### src/rtl/snake_input_ctrl.sv
// Snake game button front end: per-button synchroniser and debouncer, pause toggle,
// restart pulse and a bounded direction-change queue. Optional: SNAKE_INPUT_REVERSAL_FILTER_EN.
module snake_input_ctrl #(
  parameter int SYNC_STAGES     = 2,
  parameter int DEBOUNCE_CYCLES = 16,
  parameter int QUEUE_DEPTH     = 4
) (
  input  logic                             clk,
  input  logic                             rst,
  input  logic                             i_up,
  input  logic                             i_down,
  input  logic                             i_left,
  input  logic                             i_right,
  input  logic                             i_pause,
  input  logic                             i_restart,
  input  logic                             i_tick,
  output logic [1:0]                       o_dir,
  output logic                             o_paused,
  output logic                             o_restart,
  output logic [$clog2(QUEUE_DEPTH+1)-1:0] o_level,
  output logic                             o_drop
);

  localparam int NB = 6;
  localparam int CW = $clog2(DEBOUNCE_CYCLES + 1);
  localparam int PW = $clog2(QUEUE_DEPTH);
  localparam int LW = $clog2(QUEUE_DEPTH + 1);
  localparam int BTN_PAUSE   = 4;
  localparam int BTN_RESTART = 5;
  localparam logic [1:0] DIR_RIGHT = 2'd3;

  logic [NB-1:0] w_raw;
  logic [NB-1:0] r_sync [SYNC_STAGES];
  logic [NB-1:0] w_synced;
  logic [NB-1:0] r_deb;
  logic [NB-1:0] r_deb_prev;
  logic [CW-1:0] r_cnt [NB];
  logic [NB-1:0] w_press;

  assign w_raw    = {i_restart, i_pause, i_right, i_left, i_down, i_up};
  assign w_synced = r_sync[SYNC_STAGES-1];
  assign w_press  = r_deb & ~r_deb_prev;

  // NOTE: sequential state uses non-blocking assignments so every flop samples pre-edge values.
  always_ff @(posedge clk) begin
    if (rst) begin
      for (int s = 0; s < SYNC_STAGES; s++) r_sync[s] <= '0;
    end else begin
      r_sync[0] <= w_raw;
      for (int s = 1; s < SYNC_STAGES; s++) r_sync[s] <= r_sync[s-1];
    end
  end

  // Debounced state flips after DEBOUNCE_CYCLES consecutive disagreeing synchronised samples.
  always_ff @(posedge clk) begin
    if (rst) begin
      r_deb      <= '0;
      r_deb_prev <= '0;
      for (int i = 0; i < NB; i++) r_cnt[i] <= '0;
    end else begin
      r_deb_prev <= r_deb;
      for (int i = 0; i < NB; i++) begin
        if (w_synced[i] == r_deb[i]) begin
          r_cnt[i] <= '0;
        end else if (r_cnt[i] == CW'(DEBOUNCE_CYCLES - 1)) begin
          r_deb[i] <= ~r_deb[i];
          r_cnt[i] <= '0;
        end else begin
          r_cnt[i] <= r_cnt[i] + 1'b1;
        end
      end
    end
  end

  logic       w_dir_vld;
  logic [1:0] w_dir_sel;

  // NOTE: every always_comb output gets a default first so no latch is inferred.
  always_comb begin
    w_dir_vld = |w_press[3:0];
    w_dir_sel = DIR_RIGHT;
    if      (w_press[0]) w_dir_sel = 2'd0;
    else if (w_press[1]) w_dir_sel = 2'd1;
    else if (w_press[2]) w_dir_sel = 2'd2;
  end

  logic [1:0]    r_q [QUEUE_DEPTH];
  logic [PW-1:0] r_wr;
  logic [PW-1:0] r_rd;
  logic [PW-1:0] w_wr_last;
  logic [LW-1:0] r_level;
  logic [1:0]    r_dir;
  logic          r_paused;
  logic          r_restart;
  logic          r_drop;
  logic [1:0]    w_ref;
  logic          w_pop;
  logic          w_full;
  logic          w_rev;
  logic          w_accept;
  logic          w_restart;
  logic          w_push;
  logic          w_drop;

  assign w_wr_last = r_wr - 1'b1;
  assign w_ref     = (r_level != '0) ? r_q[w_wr_last] : r_dir;
  assign w_pop     = i_tick & ~r_paused & (r_level != '0);
  assign w_full    = (r_level == LW'(QUEUE_DEPTH));

`ifdef SNAKE_INPUT_REVERSAL_FILTER_EN
  assign w_rev = (w_dir_sel == (w_ref ^ 2'd1));
`else
  assign w_rev = 1'b0;
`endif

  assign w_restart = w_press[BTN_RESTART];
  assign w_accept  = w_dir_vld & ~r_paused & (w_dir_sel != w_ref) & ~w_rev;
  assign w_push    = w_accept & (~w_full | w_pop) & ~w_restart;
  assign w_drop    = w_accept & w_full & ~w_pop & ~w_restart;

  always_ff @(posedge clk) begin
    if (rst) begin
      r_wr      <= '0;
      r_rd      <= '0;
      r_level   <= '0;
      r_dir     <= DIR_RIGHT;
      r_paused  <= 1'b0;
      r_restart <= 1'b0;
      r_drop    <= 1'b0;
    end else begin
      r_restart <= w_restart;
      r_drop    <= w_drop;
      if (w_restart) begin
        r_wr     <= '0;
        r_rd     <= '0;
        r_level  <= '0;
        r_dir    <= DIR_RIGHT;
        r_paused <= 1'b0;
      end else begin
        if (w_pop) begin
          r_dir <= r_q[r_rd];
          r_rd  <= r_rd + 1'b1;
        end
        if (w_push) r_wr <= r_wr + 1'b1;
        case ({w_push, w_pop})
          2'b10:   r_level <= r_level + 1'b1;
          2'b01:   r_level <= r_level - 1'b1;
          default: r_level <= r_level;
        endcase
        if (w_press[BTN_PAUSE]) r_paused <= ~r_paused;
      end
    end
  end

  // NOTE: queue storage has no reset; r_level and the pointers define which entries are valid.
  always_ff @(posedge clk) begin
    if (w_push) r_q[r_wr] <= w_dir_sel;
  end

  assign o_dir     = r_dir;
  assign o_paused  = r_paused;
  assign o_restart = r_restart;
  assign o_level   = r_level;
  assign o_drop    = r_drop;

endmodule

### config.mk
export PLATFORM = asap7
export DESIGN_NAME = snake_input_ctrl
export DESIGN_NICKNAME = d
export VERILOG_FILES = /design/src/rtl/snake_input_ctrl.sv
export SDC_FILE = /design/constraint.sdc
export NUM_CORES = 1
export LEC_CHECK = 0
export BUFFER_PORTS_ARGS = -buffer_cell BUFx3_ASAP7_75t_R
export CORE_UTILIZATION = 55
export CORNER = BC
export CTS_BUF_LIST = BUFx8_ASAP7_75t_R
export DETAILED_ROUTE_END_ITERATION = 10
export GPL_TIMING_DRIVEN = 0
export PLACE_DENSITY = 0.87
export RECOVER_POWER = 25
export REMOVE_ABC_BUFFERS = 1
export SLEW_MARGIN = 20
export SYNTH_ARGS = -nofsm -noshare
export SYNTH_HDL_FRONTEND = slang
export SYNTH_SLANG_ARGS = --single-unit
### constraint.sdc
# times in ps, capacitances in fF
create_clock -name clk -period 300 [get_ports clk]
set_input_delay 60 -clock clk [delete_from_list [all_inputs] [get_ports clk]]
set_output_delay 60 -clock clk [all_outputs]
set_load 1 [all_outputs]
After elaboration in Yosys (flattened, before gate mapping)
Memories as Yosys holds them, arrays and structs flattened. A register that Yosys moved wholly into a read port is not among the register bits. Index checks and enable logic that the tools add are counted.

Logic and storage cells: 197. Input bits: 9. Bits in writable memories: 50. Output and inout port bits: 8. Register bits after elaboration: 22. Memories kept: 3.

Reduce and logical (&&, ||, !) cells: 10. Add/subtract/negate cells: 11. Bitwise gates (word level): 48. Equal/unequal tests: 16. Muxes and demuxes: 96.

Memory list: r_cnt (words 6, bits a word 5, rd ports 6, clocked after memory_dff 0, write ports 6, RTL line 37) `logic [CW-1:0] r_cnt [NB];`; r_sync (words 2, bits a word 6, rd ports 2, clocked after memory_dff 0, write ports 2, RTL line 33) `logic [NB-1:0] r_sync [SYNC_STAGES];`; r_q (words 4, bits a word 2, rd ports 2, clocked after memory_dff 1, write ports 1, RTL line 87) `logic [1:0] r_q [QUEUE_DEPTH];`.

Operator list (number): 2-to-1 mux 5 bit (18); 2-to-1 mux 1 bit (72); adder 5 x 1 -> 5 bit, second input constant (6); equality test 5 x 4 -> 1 bit, second input constant (6); OR 1 bit (21); NOT 1 bit (16); 2-to-1 mux 6 bit (2); AND reduction 2 bit (6); AND 1 bit (9); AND 6 bit (1); equality test 1 bit (6); 2-to-1 mux 2 bit (3); NOT 6 bit (1); case mux 3 bit (2 select lines) (1); adder 2 x 1 -> 2 bit, second input constant (2); OR reduction 4 bit (1); adder 3 x 1 -> 3 bit, second input constant (1); equality test 3 bit, second input constant (1); nonzero test 3 bit (1); subtractor 3 x 1 -> 3 bit, second input constant (1); equality test 2 x 1 -> 1 bit, second input constant (1); equality test 2 bit, second input constant (1); inequality test 2 bit (1); nonzero test 2 bit (1); 2 further kinds (2).

Longest topological paths before layout
Gate-level depths: netlist of the first run.

Word-level depth: 11. Depth in mapped cells: 9. Mapped depth without buffers: 7.

Least setup slack after synthesis of the first run
Ideal clock, no wire load.

Kind: reg-to-reg. Start: register r_level[1], in the netlist o_level[1]. End: register r_wr[1]. Path slack: 91.7 ps. Buffers on the path: 0. Clock period less this slack: 208.3 ps. Setup time: 15.1 ps. Cell stages (with the launch flop): 8. Arrival time: 193.3 ps. Required time: 284.9 ps. Cells stage by stage: DFFHQNx1 -> AND3x4 -> NAND2x1 -> OA31x2 -> XNOR2x1 -> OR2x2 -> AND4x2 -> OA21x2.

Word-level cells in the longest chain between the ends: 6. Elaborated cells on any way between the ends: 10. Those cells by class: 2 x eq/ne; 1 x mux; 6 x bitwise; 1 x reduce/logical.

Ends and longest elaborated chain: start: declaration (RTL line 91) `logic [LW-1:0] r_level;`; start signal: assignment (RTL line 146) `2'b10: r_level <= r_level + 1'b1;`; start signal: assignment (RTL line 147) `2'b01: r_level <= r_level - 1'b1;`; start signal: assignment (RTL line 148) `default: r_level <= r_level;`; nonzero test 3 bit (RTL line 106, 107); 2-to-1 mux 2 bit (RTL line 106) `assign w_ref = (r_level != '0) ? r_q[w_wr_last] : r_dir;`; inequality test 2 bit (RTL line 117) `assign w_accept = w_dir_vld & ~r_paused & (w_dir_sel != w_ref) & ~w_rev;`; AND 1 bit (RTL line 117); AND 1 bit * (2 in series) (RTL line 118) `assign w_push = w_accept & (~w_full | w_pop) & ~w_restart;`; end signal: assignment (RTL line 144) `if (w_push) r_wr <= r_wr + 1'b1;`; end: declaration (RTL line 88) `logic [PW-1:0] r_wr;`.

Every way passes the cells marked *; elsewhere a longest branch is shown, timed or not. A chain may end at the register's enable or synchronous reset.

Final worst setup path of the first run
Start: register r_wr[1]. End: register r_level[2], in the netlist o_level[2].

Word-level cells in the longest chain between the ends: 9. Elaborated cells on any way between the ends: 11. Those cells by class: 1 x add/sub; 3 x eq/ne; 2 x mux; 3 x bitwise; 1 x reduce/logical; 1 x memory.

Ends and longest elaborated chain: subtractor 2 x 1 -> 2 bit * (RTL line 105) `assign w_wr_last = r_wr - 1'b1;`; memory read (4 x 2 bit) *; 2-to-1 mux 2 bit * (RTL line 106); inequality test 2 bit * (RTL line 117); AND 1 bit * (RTL line 117); AND 1 bit * (2 in series) (RTL line 118); equality test 2 x 1 -> 1 bit or equality test 2 bit (tied branches) (RTL line 145) `case ({w_push, w_pop})`; case mux 3 bit (2 select lines) or nonzero test 2 bit (tied branches).

Marked as above.

==> results of run 1 <==
-- worst register-to-register path: stages (launching register included) --
cell and delay, ps:
DFFHQNx1 72, NAND2x1 24, OA211x2 23, OA31x2 22, XNOR2x1 20, OAI21x1 31, AO32x1 35, AO21x2 18
-- final timing paths --
check | end | slack, ps | cells past startpoint
min reg2reg | r_sync[0][9]$_SDFF_PP0_ | 32 | 1
max reg2reg | o_level[2]$_SDFFE_PP0P_ | 53 | 7
max | o_level[2]$_SDFFE_PP0P_ | 53 | 7
min | r_sync[0][4]$_SDFF_PP0_ | 30 | 2
-- flip-flops by register name, indices dropped and copies added (netlist names) --
signal	cells
r_rd	2
o_paused	1
o_dir	2
o_restart	1
r_deb_prev	6
r_wr	2
r_q	8
o_drop	1
o_level	3
r_sync	12
r_deb	6
r_cnt	30
-- per-layer routing --
layer	track usage (%)	wire length [µm]
M4	2.661	30
M2	13.37	243
M3	12.36	286
M7	0	0
M5	2.184	15
M6	0	0
-- metrics by stage --
step / instance area (µm²) / hold WS, ps / utilization (%) / instances
4_1_cts: 49.41 / 29.49 / 61.50 / 402
3_5_place_dp: 47.30 / 33.29 / 58.86 / 387
6_report: 49.40 / 29.87 / 61.48 / 402
3_3_place_gp: 47.30 / 32.88 / 58.86 / 387
5_1_grt: 49.40 / 28.08 / 61.48 / 402
2_1_floorplan: 43.97 / 32.41 / - / 305
-- kinds of logic after synthesis --
| group | count (synthesis) | share of synthesized area, % |
|---|---|---|
| xor gates and xnor gates | 16 | 5.762 |
| buffers and inverters | 39 | 5.342 |
| DFF | 74 | 47.91 |
| AOI/OAI and AO/OA | 58 | 15.70 |
| and+or+nand+nor | 127 | 25.28 |
-- where the power goes --
group          internal (mW)  switching, mW  total [mW]
clock network          0.158          0.136       0.294
logic                 0.0725         0.0605       0.133
registers              0.399         0.0198       0.419
total                  0.630          0.216       0.846
-- layout by cell type (no fill, tap or decap), types with 3 or more instances in the layout --
cell type  netlist  routed
OA211x2         10      10
BUFx3            0      15
BUFx8            0      10
NOR2x1          16      16
INVx1           29      29
AND3x1          35      35
OA21x2           5       5
AOI21x1          9       9
NAND2x1         21      21
DFFHQNx1        74      74
AND2x2          22      22
AND4x1           3       3
XOR2x2          12      12
OR4x1            6       6
OR2x2            7       7
OAI21x1         22      22
OR3x1           15      15
-- cell type report --
class / instances / area, µm²
clock buffer: 10 / 1.750
clock inverter: 5 / 0.3645
fill: 386 / 30.95
inverter: 30 / 1.341
multi-input combinational: 201 / 21.05
sequential: 74 / 21.58
tap: 66 / 1.925
timing repair buffer: 16 / 1.385
==> metrics.txt, run 1 <==
outcome finished clean; Critical Path AT 285 ps; DP HPWL 431.1 µm; Leak 31.31 nW; worst hold path type primary input to flip-flop; drt drc 0; Hold Buf Count CTS 0; Max Slew Vio Count 0; buffer and inverter count on the worst path 0; fin crit period 247.3 ps; IO Port Bufs 16; Syn. warnings 1; Place WS 52.03 ps; Routed Antenna Nets 0; worst-path maximum fanout 17; Final Wtd Congestion 0.5174; sequential area share after synthesis 47.91%; largest cells by area after synthesis DFFHQNx1 48%, AND3x1 6.8%, OAI21x1 5.7%; maximum number of pins on one net before global-route repair 26; endpoints failing hold 0; maxcap violations 0; later-pin clock latency in the skew report 41 ps; fraction of registers with async set/reset 0%; Critical Path Source r_wr[1]$_SDFFE_PP0P_; Area Growth Syn to Fin 9.678%; max incr delay on CP 72 ps; Final setup viols 0; drt total wl 577 µm; setup tns final 0 ps; Power Density 17,140 nW/µm²; wire per inst 1.435 µm; hold_sp i_pause; share of cells above drive strength 1 28.87%; die area 122.1 µm²; worst r2r src r_wr[1]$_SDFFE_PP0P_; via count 2,535; Root Driver BUFx8; Tot Pwr 0.8464 mW; Post-Syn Area 45.04 µm²; crit share post-route 82.44%; H-tree depth 3; CP delay by family, top compound AO/OA/AOI/OAI gates; Clock Pin Slew Worst Setup and Hold Paths 12 ps; Post-CTS Setup Inserts 0; Max Clock Freq 4043 MHz; Slowest cell on crit path DFFHQNx1; die height 11.05 µm; gr usage total 6.236%; Worst EP required 337 ps; Cells after Synth 314; nets 341; Startpoint Class flip-flop; Seq cells post-synth 74; largest area contributor in the netlist DFFHQNx1; CTS tree built; Worst setup EP type flip-flop; Iteration-0 DRC Markers 50; Main synth FF type DFFHQNx1; Synth top area share 47.91%; maximum VDD drop 5.129 mV; Slew headroom 62.16%; IO Pins 17; Synth cell types 30; Post-CTS Resized 0; clk buf depth 2; Mean Syn Cell Area 0.1434 µm²; final setup margin 52.68 ps; top-count cell post-synth DFFHQNx1; top cells by count, synth 74 x DFFHQNx1, 35 x AND3x1, 29 x INVx1, 22 x AND2x2, 22 x OAI21x1; crit-path cells NAND2x1 > OA211x2 > OA31x2 > XNOR2x1 > OAI21x1 > AO32x1 > AO21x2; CTS Buf Count 9; n_diodes 0; clk sink count 74; Worst Tran Pin Value 121.1 ps; router iterations before antenna repair 4; FP Rows 33; Starting Density 56.05%; clock skew 3.274 ps; unrepaired setup endpoints after global routing false; total gr overflow 0; Core ar. 80.35 µm²; first-pass GRT wire length 1007 µm; Vias/cell 6.306; vias in the first global route 2,430; Die W 11.05 µm; critical path class flip-flop to flip-flop
Power figures use the tool's default switching activity.
==> run 2, diff against run 1 <==
--- a/config.mk
+++ b/config.mk
@@ -11,7 +11,7 @@
 export CTS_BUF_LIST = BUFx8_ASAP7_75t_R
 export DETAILED_ROUTE_END_ITERATION = 10
 export GPL_TIMING_DRIVEN = 0
-export PLACE_DENSITY = 0.87
+export PLACE_DENSITY = 0.9
 export RECOVER_POWER = 25
 export REMOVE_ABC_BUFFERS = 1
 export SLEW_MARGIN = 20
==> constraint.sdc (replaced) <==
# times in ps, capacitances in fF
create_clock -name clk -period 200 [get_ports clk]
set_input_delay 40 -clock clk [delete_from_list [all_inputs] [get_ports clk]]
set_output_delay 40 -clock clk [all_outputs]
set_load 1 [all_outputs]
==> metrics.txt, run 2 (synthesized netlist as in run 1, its figures left out) <==
CTS Buf Count 9 (unchanged); Power Density 25,630 nW/µm² (+50%); outcome finished with violations; die height 11.05 µm (unchanged); endpoints failing hold 0 (unchanged); Slew headroom 62.19% (about the same); Root Driver BUFx8; Iteration-0 DRC Markers 40 (-20%); M2 wire length 241 µm (-0.82%); dpl cell area 47.30 µm² (unchanged); fin crit period 213.1 ps (-34.19 ps); CTS tree built; clk sink count 74 (unchanged); Gate power share 16.7% (+1.0 points); Reg with most FFs r_cnt; Fillers 349 (-9.6%); clk buf depth 2 (unchanged); Tot Pwr 1.309 mW (+55%); max FFs per register 30 (unchanged); Vias/cell 6.411 (+1.7%); Placed Cells 387 (unchanged); clock skew 3.059 ps (-0.2152 ps); IO Pins 17 (unchanged); via count 2,686 (+6.0%); Final Wtd Congestion 0.5184 (+0.19%); Seq pwr share 47.8% (-1.7 points); worst-path maximum fanout 6 (-11); worst hold path type primary input to flip-flop; Max Slew Vio Count 0 (unchanged); Final setup viols 13 (+13); hold_sp i_up; Final Instance Count excl. Fillers 419 (+4.2%); first-pass GRT wire length 1104 µm (+9.6%); Fin Hold WS 9.279 ps (-20.59 ps); Critical Path AT 246 ps (-39 ps); M4 WL post-DR 32 µm (+6.7%); unrepaired setup endpoints after global routing true; Net Sw Frac 26.42% (+0.84 points); maximum number of pins on one net before global-route repair 26 (unchanged); drt drc 0 (unchanged); nets 357 (+4.7%); Core ar. 80.35 µm² (unchanged); Area Growth Syn to Fin 13.43%; final setup margin -13.14 ps (-65.81 ps); M3 wire length 356 µm (+24%); wire per inst 1.523 µm (+6.1%); Routed Antenna Nets 0 (unchanged); Top Registers r_cnt (30), r_sync (12), r_q (8); failing checks setup timing; crit share post-route 106.6% (+24 points); Starting Density 56.05% (unchanged); Worst Tran Pin Value 121.0 ps (-0.09375 ps); gr usage total 6.809% (+0.57 points); fin area 51.09 µm² (+3.4%); Worst EP required 233 ps (-105 ps); share of cells above drive strength 1 33.43% (+4.6 points); internal power 0.9633 mW (+53%); FP Rows 33 (unchanged); die area 122.1 µm² (unchanged); Clock Pin Slew Worst Setup and Hold Paths 13 ps (about the same); H-tree depth 3 (unchanged); Startpoint Class flip-flop; Worst setup EP type flip-flop; router iterations before antenna repair 3 (-1); Die W 11.05 µm (unchanged); vias in the first global route 2,665 (+9.7%); maximum VDD drop 7.443 mV (+45%); later-pin clock latency in the skew report 41 ps (about the same); NetSw 0.3459 mW (+60%); register area 21.65 µm² (+0.34%); most frequent cells in the layout 69 x DFFHQNx1, 35 x AND3x1, 30 x INVx1; DP HPWL 430.3 µm (-0.19%); Leak 34.12 nW (+9.0%); IO Port Bufs 16 (unchanged); worst r2r src r_wr[1]$_SDFFE_PP0P_; most common cell after layout, fill and taps aside DFFHQNx1; Max Clock Freq 4692 MHz (+16%); n_diodes 0 (unchanged); maxcap violations 0 (unchanged); drt total wl 638 µm (+11%); power share of the clock group 35.5% (+0.8 points); Critical Path Source r_wr[1]$_SDFFE_PP0P_; critical path class flip-flop to flip-flop; total gr overflow 0 (unchanged); Multi-input gate area 21.05 µm² (unchanged); Hold Buf Count CTS 0 (unchanged)
==> run 2: cell count changes in the layout (fill, tap and decap cells not counted) <==
cell / before / now
BUFx2: 1 / 4
BUFx3: 15 / 26
BUFx6f: 0 / 2
DFFHQNx1: 74 / 69
DFFHQNx2: 0 / 5
INVx1: 29 / 30
INVx2: 2 / 0
INVx3: 2 / 1
INVx4: 2 / 3
INVx5: 0 / 2
==> run 2: worst max-delay path, cell delays in order, from the launching register on <==
cell	delay (ps)
DFFHQNx2	44
BUFx6f	17
NAND2x1	6
OA211x2	27
OA31x2	19
XNOR2x1	21
OAI21x1	17
BUFx3	20
AO32x1	18
AO21x2	15
==> run 2: cell type report <==
class                           count  share of cell area, %
Tap cell                           66                  3.767
Inverter                           30                  2.626
Multi-Input combinational cell    201                  41.21
Timing Repair Buffer               32                  5.594
Sequential cell                    74                  42.38
Clock inverter                      6                 0.9989
Clock buffer                       10                  3.425
==> run 2: power groups by stage <==
stage               sequential (mW)  clock (mW)  combinational, mW
global placement              0.646           0              0.198
CTS                           0.626       0.468              0.219
finish                        0.626       0.465              0.219
floorplan                     0.643           0              0.163
detailed placement            0.647           0              0.200
global route                  0.628       0.482              0.228
==> run 2: final timing paths <==
check	slack, ps	to	cells past startpoint
worst max-delay path	-13	o_level[2]$_SDFFE_PP0P_	9
worst min-delay path	9	r_sync[0][0]$_SDFF_PP0_	2
worst max register to register	-13	o_level[2]$_SDFFE_PP0P_	9
worst min register to register	32	r_sync[0][8]$_SDFF_PP0_	1
==> run 2: per-layer routing <==
layer  track usage (%)  vias up  part of all wire [%]
M1                   -     1123                     -
M2               13.58     1465                    38
M3               15.12       80                    56
M4               2.497       18                   5.0
M5               1.741        0                   1.3
M6                   0        0                     0
M7                   0        -                     0
==> run 2: per-stage QoR <==
step,TNS (ps),setup slack (ps),util [%]
after global placement,-529.3,-44.71,58.86
after CTS,-71.21,-9.184,63.53
after detailed placement,-569.3,-47.71,58.86
final,-113.9,-13.14,63.58
after global routing,-172.5,-16.73,63.58
after floorplan,-365.0,-32.31,-
==> run 2: repair_timing <==
action / 4_1_cts / 5_1_grt
pin swaps: 6 / 8
gates resized for setup: 5 / 1
endpoints found under the hold margin: 0 / 0
cloned: 0 / 1
setup endpoints to repair: 14 / 14
setup buffers: 15 / 0
